`src/rtl/fetch_pkg.sv`:
```
// Shared types and constants for the instruction fetch front end.
// Holds the datapath width, bubble instruction and FIFO entry layout.
package fetch_pkg;

    localparam int XLEN = 32;

    localparam logic [XLEN-1:0] NOP_INSTR = 32'h0000_0013;

    // Counter width able to hold 0..depth inclusive.
    function automatic int cnt_w(input int depth);
        return $clog2(depth) + 1;
    endfunction

    typedef struct packed {
        logic [XLEN-1:0] instr;
        logic [XLEN-1:0] pc;
    } entry_t;

endpackage

```
`src/rtl/sync_fifo_reg.sv`:
```
// Small register-based FIFO with synchronous clear.
// Head word is presented combinationally on dout.
module sync_fifo_reg
    import fetch_pkg::*;
#(
    parameter int W     = 32,
    parameter int DEPTH = 2
) (
    input  logic                      clk,
    input  logic                      rst,
    input  logic                      clr,
    input  logic                      push,
    input  logic [W-1:0]              din,
    input  logic                      pop,
    output logic [W-1:0]              dout,
    output logic [cnt_w(DEPTH)-1:0]   count
);

    localparam int PW = $clog2(DEPTH);
    localparam int CW = cnt_w(DEPTH);
    localparam logic [CW-1:0] FULL = CW'(DEPTH);

    logic [W-1:0]  mem [DEPTH];
    logic [PW-1:0] rptr;
    logic [PW-1:0] wptr;
    logic          do_push;
    logic          do_pop;

    assign do_pop  = pop && (count != '0);
    assign do_push = push && ((count < FULL) || do_pop);
    assign dout    = mem[rptr];

    // Storage array; no reset needed since count gates visibility.
    always_ff @(posedge clk) begin
        if (do_push && !clr) begin
            mem[wptr] <= din;
        end
    end

    // Pointers and occupancy; pointers wrap naturally at DEPTH.
    always_ff @(posedge clk or negedge rst) begin
        if (!rst) begin
            rptr  <= '0;
            wptr  <= '0;
            count <= '0;
        end else if (clr) begin
            rptr  <= '0;
            wptr  <= '0;
            count <= '0;
        end else begin
            if (do_push) wptr <= wptr + 1'b1;
            if (do_pop)  rptr <= rptr + 1'b1;
            count <= count + CW'(do_push) - CW'(do_pop);
        end
    end

endmodule

```
`src/rtl/fetch_buffer.sv`:
```
// Instruction fetch front end: issues imem requests under a credit
// limit, pairs in-order responses with their PC, buffers for decode.
module fetch_buffer
    import fetch_pkg::*;
#(
    parameter int DEPTH = 2
) (
    input  logic            clk,
    input  logic            rst,
    input  logic [XLEN-1:0] pc_addr,
    input  logic            redirect,
    output logic            pc_advance,
    output logic            imem_req,
    output logic [XLEN-1:0] imem_addr,
    input  logic            imem_gnt,
    input  logic            imem_rvalid,
    input  logic [XLEN-1:0] imem_rdata,
    output logic            id_valid,
    output logic [XLEN-1:0] id_instr,
    output logic [XLEN-1:0] id_pc,
    input  logic            id_ready
);

    localparam int CW = cnt_w(DEPTH);
    localparam logic [CW:0] LIMIT = (CW+1)'(DEPTH);

    logic [CW-1:0]   outstanding;
    logic [CW-1:0]   kill;
    logic [CW-1:0]   data_count;
    logic [CW-1:0]   pcq_count;
    logic [XLEN-1:0] pcq_head;
    logic [CW:0]     occupancy;
    logic            credit;
    logic            accept;
    logic            resp_ok;
    logic            live;
    logic            pop_id;
    logic [CW-1:0]   remaining;
    entry_t          wr_entry;
    entry_t          head;

    // In-flight responses (live or killed) still hold credit.
    assign occupancy = {1'b0, outstanding} + {1'b0, data_count};
    assign credit    = occupancy < LIMIT;

    assign imem_req   = rst && credit && !redirect;
    assign imem_addr  = pc_addr;
    assign accept     = imem_req && imem_gnt;
    assign pc_advance = accept;

    // A response with nothing outstanding is a protocol error: ignored.
    assign resp_ok   = imem_rvalid && (outstanding != '0);
    assign remaining = outstanding - CW'(resp_ok);
    assign live      = imem_rvalid && (kill == '0)
                       && (pcq_count != '0) && !redirect;

    assign pop_id = id_valid && id_ready;

    assign wr_entry.instr = imem_rdata;
    assign wr_entry.pc    = pcq_head;

    // Outstanding/kill bookkeeping; redirect turns every survivor into a kill.
    always_ff @(posedge clk or negedge rst) begin
        if (!rst) begin
            outstanding <= '0;
            kill        <= '0;
        end else if (redirect) begin
            outstanding <= remaining;
            kill        <= remaining;
        end else begin
            outstanding <= outstanding + CW'(accept) - CW'(resp_ok);
            if (resp_ok && (kill != '0)) begin
                kill <= kill - 1'b1;
            end
        end
    end

    sync_fifo_reg #(
        .W     (XLEN),
        .DEPTH (DEPTH)
    ) u_pc_queue (
        .clk   (clk),
        .rst   (rst),
        .clr   (redirect),
        .push  (accept),
        .din   (pc_addr),
        .pop   (live),
        .dout  (pcq_head),
        .count (pcq_count)
    );

    sync_fifo_reg #(
        .W     (2*XLEN),
        .DEPTH (DEPTH)
    ) u_data_fifo (
        .clk   (clk),
        .rst   (rst),
        .clr   (redirect),
        .push  (live),
        .din   (wr_entry),
        .pop   (pop_id),
        .dout  (head),
        .count (data_count)
    );

    // Decode view of the head entry; bubble values when empty.
    always_comb begin
        id_valid = (data_count != '0);
        id_instr = NOP_INSTR;
        id_pc    = '0;
        if (id_valid) begin
            id_instr = head.instr;
            id_pc    = head.pc;
        end
    end

endmodule

```
`config.mk`:
```
export PLATFORM = asap7
export DESIGN_NAME = fetch_buffer
export DESIGN_NICKNAME = d
export VERILOG_FILES = /design/src/rtl/fetch_pkg.sv /design/src/rtl/sync_fifo_reg.sv /design/src/rtl/fetch_buffer.sv
export SDC_FILE = /design/constraint.sdc
export NUM_CORES = 1
export LEC_CHECK = 0
export BUFFER_PORTS_ARGS = -buffer_cell BUFx2_ASAP7_75t_R
export CAP_MARGIN = 20
export CORE_ASPECT_RATIO = 1.25
export CORE_MARGIN = 1
export CORE_UTILIZATION = 52
export CORNER = TC
export DETAILED_ROUTE_END_ITERATION = 16
export PLACE_DENSITY = 0.78
export SYNTH_ARGS = -nofsm -noshare
export SYNTH_HDL_FRONTEND = slang
export SYNTH_HIERARCHICAL = 1
export SYNTH_MINIMUM_KEEP_SIZE = 0
export SYNTH_SLANG_ARGS = --single-unit
export TNS_END_PERCENT = 30
```
`constraint.sdc`:
```
# times in ps, capacitances in fF
create_clock -name clk -period 370 [get_ports clk]
set_input_delay 74 -clock clk [delete_from_list [all_inputs] [get_ports clk]]
set_output_delay 74 -clock clk [all_outputs]
set_load 1 [all_outputs]
```
==> PnR_summary.wiki, run 1 <==
{| class="wikitable"
! Metric !! Value
|-
| Status || complete, but fails checks
|-
| Failing checks || setup timing
|-
| Register clock-pin slew on the reported worst setup and hold paths || 16 ps
|-
| Combinational share of power || 26.3%
|-
| Wire length of the first global-routing pass || 3940 um
|-
| Post-detailed-route DRC marker count || 0
|-
| Routed WL per cell || 1.69 um
|-
| Mean instance size in the synthesized netlist || 0.127 um2
|-
| Worst Setup Path Type || reg2out
|-
| Antenna-violating nets left || 0
|-
| Core Util, Final || 60.7%
|-
| Transition at the pin with the smallest max-transition slack || 141 ps
|-
| Yosys top cell area share || 38.9%
|-
| Final Skew || 5.39 ps
|-
| Power share of the clock group || 24.2%
|-
| Leftover overflow at the end of global routing || 0
|-
| Die X-Extent || 16.9 um
|-
| Syn-to-layout area delta || 14.6%
|-
| Slack of the critical path || -5.29 ps
|-
| Routability congestion estimate || 0.547
|-
| DP HPWL || 1640 um
|-
| Share of layout cells above drive strength 1 || 46.8%
|-
| Part of the Yosys area used for sequential elements || 42.1%
|-
| FP Rows || 68
|-
| Cell types occupying the most area after synthesis || DFFHQNx1 39%, OA21x2 15%, NAND2x1 12%
|-
| Dominant cell type by area after synthesis || DFFHQNx1
|-
| Rel. slew slack || 56.1%
|-
| DRT M2 WL || 1020 um
|-
| Leak || 166 nW
|-
| VDD IR max || 3.48 mV
|-
| Power per standard cell area || 12,300 nW/um2
|-
| Area of the mapped netlist || 144 um2
|-
| Accumulated negative setup slack || -61.4 ps
|-
| Type of the most critical hold path || in2reg
|-
| Via count of the first global-routing pass || 8,532
|-
| DRC marker count from the first detailed-route iteration || 204
|-
| Final routed wirelength across all metal layers || 2440 um
|-
| Clock net sink count || 204
|-
| Startpoint type of the worst setup path || register
|-
| Filler cells || 1,451
|-
| Total of max-cap violations || 0
|-
| Power consumption || 2.03 mW
|-
| Area enclosed by the die boundary || 347 um2
|-
| Final hold violation count || 0
|-
| Largest fanout on the critical path || 28
|-
| Worst-Skew Late Latency || 92 ps
|-
| Arr. time, crit path || 301 ps
|-
| Net switching fraction of the power || 25.8%
|-
| M3 WL post-DR || 1140 um
|-
| Final standard cell count with taps included and fillers excluded || 1,447
|-
| Count of buffers from port buffering || 168
|-
| Setup repair after global routing missed its margin || yes
|-
| Time the worst path needs with I/O delays and setup || 375 ps
|-
| Element type at the critical path end || output port
|-
| Count of boundary I/O pins || 169
|-
| P_sw || 524 uW
|-
| Number of instances in the synthesized netlist || 1,132
|-
| Top metal layer carrying routed signals || M5
|-
| Routed M4 length || 195 um
|-
| Cts bufs inserted || 23
|-
| Longest Clk Path Bufs || 3
|-
| Number of warnings reported in the yosys synthesis log || 34
|-
| Diode insertion count for antenna repair || 0
|-
| Starting utilization of the core area || 52.9%
|-
| Crit path required time || 296 ps
|-
| Clk root buf || BUFx4
|-
| Area of the core || 272 um2
|-
| Die Ht || 20.6 um
|-
| Pin count of the biggest net entering global routing || 66
|-
| Number of nets in the layout || 1,371
|-
| Post-placement cell count || 1,370
|-
| GRT Util Overall || 8.34%
|-
| Relative contribution of sequential cells to total power || 49.5%
|-
| Deepest level of the CTS H-tree || 1
|-
| Final worst-path cycle share || 101%
|-
| Total vias in the final route || 9,102
|-
| Internal cell power || 1.50 mW
|-
| First-pass iteration count of the detailed router || 3
|-
| Netlist cell types || 26
|-
| Final setup viols || 34
|-
| Post-synthesis register bit count || 204
|-
| Max Clk Rate || 2660 MHz
|-
| CTS tree || built
|-
| Via-to-Cell Ratio || 6.29
|-
| Final hold slack || 5.94 ps
|-
| Final count of pins violating max slew || 0
|}
## through the flow
| stage | setup WS (ps) | area, um2 |
|---|---|---|
| after floorplan | 1.15 | 144 |
| after global placement | 10.9 | 152 |
| after detailed placement | 7.87 | 152 |
| after CTS | -8.31 | 161 |
| after global routing | -17.1 | 165 |
| final | -5.29 | 165 |
## sequential cells by signal, indices dropped and copies added, names as in the netlist
signal	count
u_pc_queue/rptr	1
u_data_fifo/wptr	1
u_data_fifo/count	2
u_data_fifo/mem	128
outstanding	2
u_pc_queue/wptr	1
kill	2
u_data_fifo/rptr	1
u_pc_queue/count	2
u_pc_queue/mem	64
## worst max-delay path, cell delays in order, from the launching register on
cell and delay, ps:
DFFASRHQNx1 60, BUFx6f 29, BUFx16f 29, NAND2x1 21
OA21x2 23, AND2x2 19, BUFx2 18
## synth_stat cells
| master | count |
|---|---|
| AND2x2 | 67 |
| AND3x1 | 6 |
| AND4x1 | 1 |
| AO21x1 | 74 |
| AO21x2 | 28 |
| AO221x1 | 1 |
| AO22x1 | 1 |
| BUFx12f | 19 |
| BUFx2 | 58 |
| BUFx3 | 14 |
| BUFx4f | 6 |
| BUFx6f | 9 |
| DFFASRHQNx1 | 12 |
| DFFHQNx1 | 192 |
| INVx1 | 116 |
| INVx4 | 1 |
| NAND2x1 | 195 |
| NOR2x1 | 105 |
| OA211x2 | 6 |
| OA21x2 | 205 |
| OR2x2 | 3 |
| OR3x1 | 3 |
| OR4x1 | 2 |
| TIEHIx1 | 3 |
| XNOR2x2 | 4 |
| XOR2x1 | 1 |
## cell type report
class,instances,area (um2),area share [%]
Sequential cell,204,60.5,36.7
Clock buffer,34,5.37,3.26
Tie cell,12,0.525,0.318
Inverter,117,5.22,3.17
Clock inverter,1,0.0729,0.0442
Tap cell,136,3.97,2.41
Multi-Input combinational cell,702,67.1,40.7
Timing Repair Buffer,241,22.0,13.3
## power groups by stage
stage / clock, mW / sequential, mW / combinational, mW
after detailed placement: 0 / 1.01 / 0.506
after CTS: 0.498 / 1.00 / 0.521
after global placement: 0 / 1.01 / 0.502
final: 0.491 / 1.00 / 0.533
after global routing: 0.518 / 1.01 / 0.563
after floorplan: 0 / 1.01 / 0.449
## logic make-up (layout without fill, tap and decap cells)
| family | Yosys count | after routing | synth area share, % |
|---|---|---|---|
| XOR/XNOR | 5 | 5 | 0.568 |
| AND/OR/NAND/NOR | 382 | 382 | 23.3 |
| buffers and inverters | 223 | 393 | 12.2 |
| AO/OA/AOI/OAI | 315 | 315 | 21.7 |
| other | 3 | 12 | 0.0913 |
| flip-flops | 204 | 204 | 42.1 |
## repair_timing
action / in CTS / in global routing
hold buffers: 2 / 28
pin swaps: 11 / 19
gates cloned: 4 / 2
setup buffers: 4 / 2
setup endpoints to repair: 65 / 73
endpoints found under the hold margin: 13 / 36
gates resized for setup: 52 / 29
## placed cells by master (no fill, tap or decap), types with 25 or more instances in the layout
cell,instances
AO21x2,28
OA21x2,205
BUFx6f,25
INVx1,112
BUFx3,26
NOR2x1,105
AO21x1,74
NAND2x1,175
BUFx2,184
DFFHQNx1,192
AND2x2,59
## per-layer routing
| layer | global-route usage (%) | vias up |
|---|---|---|
| M7 | 0 | - |
| M6 | 0 | 0 |
| M5 | 2.38 | 0 |
| M4 | 2.45 | 100 |
| M3 | 16.3 | 388 |
| M2 | 19.7 | 4773 |
| M1 | - | 3841 |
## final timing paths
path                                                 start                         endpoint  slack (ps)  depth (start not counted)
max                           u_data_fifo/rptr$_DFFE_PN0P_                      id_instr[6]          -5                          6
min                                            pc_addr[15]  u_pc_queue/mem[0][15]$_DFFE_PP_           6                          2
max reg2reg                 u_data_fifo/count[1]$_DFF_PN0_  u_pc_queue/mem[1][28]$_DFFE_PP_          14                         10
min reg2reg                u_data_fifo/mem[1][5]$_DFFE_PP_  u_data_fifo/mem[1][5]$_DFFE_PP_          65                          2
max in group asynchronous                              rst      u_pc_queue/wptr$_DFFE_PN0P_         340                          3
min in group asynchronous                              rst         outstanding[1]$_DFF_PN0_          12                          3
Power figures use the tool's default switching activity.
==> run 2, diff against run 1 <==
- CORE_ASPECT_RATIO: 1.25 -> unset
- CORE_UTILIZATION: 52 -> 55
- PLACE_DENSITY: 0.78 -> 0.79
- clock period: 370 -> 430 ps (I/O delays scaled with it)
==> run 2 against run 1 <==
Compared with the run above: the run now ends clean; flip-flop and latch count did not move; cell area down 5.8%; power fell by 16%; sequential share of layout area grew 2.3 points; setup slack improved by 17 ps; core utilization decreased by 0.13 points; cell count shrank 4.8%; clock power fell by 14%; wire length fell by 5.9%; critical path type unchanged; critical path depth down 1.
==> PnR_summary.wiki, run 2 (synthesized netlist as in run 1, its figures left out) <==
{| class="wikitable"
! Metric !! Value
|-
| Power share of the clock group || 24.6%
|-
| Final standard cell count with taps included and fillers excluded || 1,377
|-
| Syn-to-layout area delta || 7.94%
|-
| HP Start || imem_rdata[9]
|-
| Reg-to-reg setup timing slack || 38 ps
|-
| Accumulated negative setup slack || 0 ps
|-
| Worst-Skew Late Latency || 95 ps
|-
| Cts bufs inserted || 24
|-
| Most frequent standard cell in the layout excluding fill and tap cells || OA21x2
|-
| Top metal layer carrying routed signals || M5
|-
| Pin count of the biggest net entering global routing || 77
|-
| Layout Cell Area excl Fill || 155 um2
|-
| Post-placement cell count || 1,335
|-
| Number of setup buffers added after CTS || 0
|-
| Area enclosed by the die boundary || 330 um2
|-
| Die Ht || 18.2 um
|-
| Final hold violation count || 0
|-
| Count of boundary I/O pins || 169
|-
| FP Rows || 59
|-
| Register clock-pin slew on the reported worst setup and hold paths || 16 ps
|-
| Routed M4 length || 202 um
|-
| Rel. slew slack || 45.1%
|-
| Starting utilization of the core area || 56.1%
|-
| Via-to-Cell Ratio || 6.34
|-
| Internal cell power || 1.27 mW
|-
| Setup repair after global routing missed its margin || no
|-
| Number of instances on the worst hold path || 2
|-
| Deepest level of the CTS H-tree || 1
|-
| CTS tree || built
|-
| Top flop regs || u_data_fifo/mem (128), u_pc_queue/mem (64)
|-
| Antenna-violating nets left || 0
|-
| VDD IR max || 4.70 mV
|-
| Diode insertion count for antenna repair || 0
|-
| R2R Path End || u_data_fifo/mem[1][35]$_DFFE_PP_
|-
| Status || completed
|-
| Leak || 146 nW
|-
| Clock net sink count || 204
|-
| DP HPWL || 1580 um
|-
| Total vias in the final route || 8,732
|-
| Time the worst path needs with I/O delays and setup || 418 ps
|-
| Post-detailed-route DRC marker count || 0
|-
| Final Skew || 5.77 ps
|-
| Power per standard cell area || 11,000 nW/um2
|-
| Cells on worst reg2reg path || 7
|-
| Count of buffers from port buffering || 168
|-
| Top register by number of flip-flops || u_data_fifo/mem
|-
| Final worst-path cycle share || 97.3%
|-
| Die X-Extent || 18.2 um
|-
| Crit path required time || 344 ps
|-
| Leftover overflow at the end of global routing || 0
|-
| Wire length of the first global-routing pass || 3700 um
|-
| Final routed wirelength across all metal layers || 2300 um
|-
| Via count of the first global-routing pass || 8,180
|-
| Total of max-cap violations || 0
|-
| DRC marker count from the first detailed-route iteration || 109
|-
| Relative contribution of sequential cells to total power || 50.1%
|-
| P_sw || 440 uW
|-
| Routed WL per cell || 1.67 um
|-
| Filler cells || 1,411
|-
| Max Clk Rate || 2390 MHz
|-
| Share of layout cells above drive strength 1 || 43.0%
|-
| Number of nets in the layout || 1,314
|-
| Combined area of the multi-input logic cells || 65.6 um2
|-
| Net switching fraction of the power || 25.8%
|-
| Core Util, Final || 60.5%
|-
| Longest Clk Path Bufs || 3
|-
| First-pass iteration count of the detailed router || 4
|-
| Final count of pins violating max slew || 0
|-
| Register area || 60.5 um2
|-
| Number of flip-flops in the largest register || 128
|-
| Min-Delay Endpoint || u_data_fifo/mem[0][41]$_DFFE_PP_
|-
| Clk root buf || BUFx4
|-
| Type of the most critical hold path || in2reg
|-
| Element type at the critical path end || output port
|-
| Startpoint type of the worst setup path || register
|-
| Worst Setup Path Type || reg2out
|-
| GRT Util Overall || 8.28%
|-
| Most used cells in the layout excluding fill and tap cells || 205 x OA21x2, 195 x NAND2x1, 192 x DFFHQNx1
|-
| Largest fanout on the critical path || 76
|-
| Arr. time, crit path || 332 ps
|-
| Combinational share of power || 25.3%
|-
| Post-Place Cell Area || 149 um2
|-
| Area of the core || 256 um2
|-
| DRT M2 WL || 990 um
|-
| M3 WL post-DR || 1020 um
|-
| Transition at the pin with the smallest max-transition slack || 176 ps
|-
| Routability congestion estimate || 0.518
|-
| Worst reg2reg startpoint || u_pc_queue/count[1]$_DFF_PN0_
|-
| Final setup viols || 0
|}
run 2: metal layers:
| metal | track usage (%) | vias up |
|---|---|---|
| M7 | 0 | - |
| M6 | 0 | 0 |
| M5 | 2.10 | 0 |
| M4 | 2.70 | 111 |
| M3 | 16.1 | 356 |
| M2 | 19.8 | 4533 |
| M1 | - | 3732 |
run 2: timing repair:
item                                    in CTS  in global routing
hold endpoints to repair                     0                  1
endpoints found under the setup margin      62                 63
hold buffers                                 0                  1
resized for setup                            7                  3
run 2: worst max-delay path, stage by stage, from the launching register on:
cell         delay, ps
DFFASRHQNx1         68
BUFx10              47
NAND2x1             32
OA21x2              26
AND2x2              19
BUFx2               18
run 2: cell type report:
| cell class | count | share of cell area, % |
|---|---|---|
| clock buffer | 40 | 3.52 |
| clock inverter | 1 | 0.0752 |
| inverter | 117 | 3.34 |
| multi-input combinational | 702 | 42.2 |
| sequential | 204 | 39.0 |
| tap | 118 | 2.22 |
| tie | 12 | 0.338 |
| timing repair buffer | 183 | 9.25 |
run 2: per-stage QoR:
stage | hold WS [ps] | setup WS [ps] | power (mW)
3_5_place_dp | 65.2 | 35.2 | 1.30
5_1_grt | 7.00 | 0.551 | 1.76
3_3_place_gp | 64.5 | 42.3 | 1.30
2_1_floorplan | 63.5 | 40.1 | 1.25
4_1_cts | 3.31 | 3.70 | 1.71
6_report | 14.0 | 11.5 | 1.71
run 2: worst max path at each step:
stage | slack, ps | to | from | cells past startpoint
floorplan | 40 | u_data_fifo/mem[1][32]$_DFFE_PP_ | u_data_fifo/count[1]$_DFF_PN0_ | 13
global placement | 42 | u_data_fifo/mem[1][33]$_DFFE_PP_ | redirect | 9
detailed placement | 35 | u_data_fifo/mem[1][31]$_DFFE_PP_ | redirect | 9
CTS | 4 | id_pc[28] | u_data_fifo/count[0]$_DFF_PN0_ | 6
global route | 0.6 | id_pc[18] | u_data_fifo/count[0]$_DFF_PN0_ | 6
finish | 12 | id_instr[5] | u_data_fifo/rptr$_DFFE_PN0P_ | 5
run 2: power groups by stage:
stage	registers [mW]	clock network (mW)	logic, mW
final	0.855	0.420	0.431
after global routing	0.861	0.444	0.454
after CTS	0.856	0.426	0.432
after detailed placement	0.873	0	0.430
after global placement	0.871	0	0.426
after floorplan	0.866	0	0.387
==> run 3, diff against run 2 <==
- CORE_ASPECT_RATIO: unset -> 2
- PLACE_DENSITY: 0.79 -> 0.78
==> run 3 against run 2 <==
Compared with the run above: global-route usage grew 0.22 points; power down 1.2%; non-clock buffer count grew 5; maximum frequency is 0.81% higher; core utilization increased by 0.15 points; cell count grew 2.5%; setup slack better by 3.4 ps; largest power group unchanged; sequential share of layout area fell by 0.41 points; first-iteration DRC count is 44% higher.
==> PnR_summary.wiki, run 3 (synthesized netlist as in run 1, its figures left out) <==
{| class="wikitable"
! Metric !! Value
|-
| Starting utilization of the core area || 55.6%
|-
| Number of nets in the layout || 1,307
|-
| Leftover overflow at the end of global routing || 0
|-
| Total vias in the final route || 8,550
|-
| Final routed wirelength across all metal layers || 2330 um
|-
| Via count of the first global-routing pass || 8,501
|-
| Rel. slew slack || 49.2%
|-
| Count of boundary I/O pins || 169
|-
| Critical path, cell by cell || BUFx6f > NAND2x1 > OA21x2 > AND2x2 > BUFx2
|-
| Clock net sink count || 204
|-
| Status || completed
|-
| Post-detailed-route DRC marker count || 0
|-
| Arr. time, crit path || 329 ps
|-
| Power per standard cell area || 10,800 nW/um2
|-
| Area of the core || 258 um2
|-
| Peak per-stage delay on the critical path || 66 ps
|-
| Cts bufs inserted || 12
|-
| Diode insertion count for antenna repair || 0
|-
| CTS tree || built
|-
| Critical-path cell with the highest stage delay || DFFASRHQNx1
|-
| Top register by number of flip-flops || u_data_fifo/mem
|-
| DP HPWL || 1650 um
|-
| Deepest level of the CTS H-tree || 1
|-
| Filler cells || 1,404
|-
| Core Util, Final || 60.7%
|-
| Leak || 149 nW
|-
| Most frequent standard cell in the layout excluding fill and tap cells || OA21x2
|-
| Layout Cell Area excl Fill || 157 um2
|-
| First-pass iteration count of the detailed router || 4
|-
| Total of max-cap violations || 0
|-
| GRT Util Overall || 8.50%
|-
| DRC marker count from the first detailed-route iteration || 157
|-
| Worst Setup Path Type || reg2out
|-
| Most used cells in the layout excluding fill and tap cells || 205 x OA21x2, 195 x NAND2x1, 192 x DFFHQNx1
|-
| Setup repair after global routing missed its margin || no
|-
| Via-to-Cell Ratio || 6.06
|-
| Crit path required time || 344 ps
|-
| Transition at the pin with the smallest max-transition slack || 163 ps
|-
| Final setup viols || 0
|-
| Final worst-path cycle share || 96.5%
|-
| Register clock-pin slew on the reported worst setup and hold paths || 21 ps
|-
| Element type at the critical path end || output port
|-
| Final Skew || 8.76 ps
|-
| Combined area of the multi-input logic cells || 65.6 um2
|-
| Antenna-violating nets left || 0
|-
| Number of flip-flops in the largest register || 128
|-
| Count of buffers from port buffering || 168
|-
| Time the worst path needs with I/O delays and setup || 415 ps
|-
| Largest fanout on the critical path || 84
|-
| Pin count of the biggest net entering global routing || 85
|-
| FP Rows || 84
|-
| Top flop regs || u_data_fifo/mem (128), u_pc_queue/mem (64)
|-
| VDD IR max || 3.32 mV
|-
| Wire length of the first global-routing pass || 3810 um
|-
| Worst setup slack after placement || 30.1 ps
|-
| Type of the most critical hold path || in2async
|-
| Startpoint type of the worst setup path || register
|-
| Slack of the critical path || 14.9 ps
|-
| Die Ht || 24.9 um
|-
| Final count of pins violating max slew || 0
|-
| Post-Place Cell Area || 152 um2
|-
| Routed WL per cell || 1.65 um
|-
| Accumulated negative setup slack || 0 ps
|-
| Worst-Skew Late Latency || 81 ps
|-
| Final hold violation count || 0
|-
| Syn-to-layout area delta || 9.08%
|-
| Clk root buf || BUFx8
|-
| Longest Clk Path Bufs || 3
|-
| Share of layout cells above drive strength 1 || 42.2%
|-
| Power consumption || 1.69 mW
|-
| Area enclosed by the die boundary || 334 um2
|-
| Die X-Extent || 13.4 um
|-
| Register area || 60.5 um2
|-
| Routability congestion estimate || 0.537
|-
| Max Clk Rate || 2410 MHz
|}
## run 3: per-stage QoR
stage / hold WS (ps) / cells
global placement: 64.9 / 1389
finish: 16.6 / 1411
detailed placement: 65.0 / 1389
global route: 15.1 / 1411
floorplan: 63.5 / 1141
CTS: 17.7 / 1410
## run 3: per-layer routing
| metal | wire, um | up-vias | track usage [%] |
|---|---|---|---|
| M4 | 183 | 66 | 2.75 |
| M6 | 0 | 0 | 0 |
| M1 | - | 3710 | - |
| M5 | 66 | 0 | 2.17 |
| M3 | 1150 | 296 | 18.3 |
| M7 | 0 | - | 0 |
| M2 | 930 | 4478 | 18.1 |
## run 3: worst paths after layout
| kind | from | slack, ps | cells past startpoint | end |
|---|---|---|---|---|
| max | u_data_fifo/rptr$_DFFE_PN0P_ | 15 | 5 | id_pc[9] |
| min | rst | 17 | 2 | u_pc_queue/rptr$_DFFE_PN0P_ |
| max reg2reg | u_data_fifo/count[1]$_DFF_PN0_ | 73 | 9 | u_pc_queue/mem[1][7]$_DFFE_PP_ |
| min reg2reg | u_data_fifo/mem[1][43]$_DFFE_PP_ | 65 | 2 | u_data_fifo/mem[1][43]$_DFFE_PP_ |
| max in group asynchronous | rst | 391 | 2 | u_pc_queue/count[1]$_DFF_PN0_ |
| min in group clk | pc_addr[12] | 29 | 2 | u_pc_queue/mem[0][12]$_DFFE_PP_ |
## run 3: repair_timing
action                                  4_1_cts  5_1_grt
endpoints found under the setup margin       61       55
hold buffers                                  0        0
setup buffers                                 1        1
cloned                                        0        0
gates resized for setup                       1        2
## run 3: cell type report
type | count | area share, %
inverters | 117 | 3.31
clock inverters | 4 | 0.400
clock buffers | 16 | 2.63
well taps | 168 | 3.12
flip-flops and latches | 204 | 38.6
tie cells | 12 | 0.335
repair buffers | 188 | 9.80
multi-input cells | 702 | 41.8
## run 3: critical path: cells and delay by family (launching register included)
family | cells | cell delay [ps]
AOI/OAI and AO/OA | 1 | 28
buffers and inverters | 2 | 67
DFF | 1 | 66
and+or+nand+nor | 2 | 58
## run 3: power breakdown
group          switching [mW]  total (mW)  internal [mW]  leakage (nW)
Combinational           0.151       0.429          0.278          97.5
Clock                   0.197       0.404          0.207          6.94
Sequential             0.0972       0.854          0.756          44.2
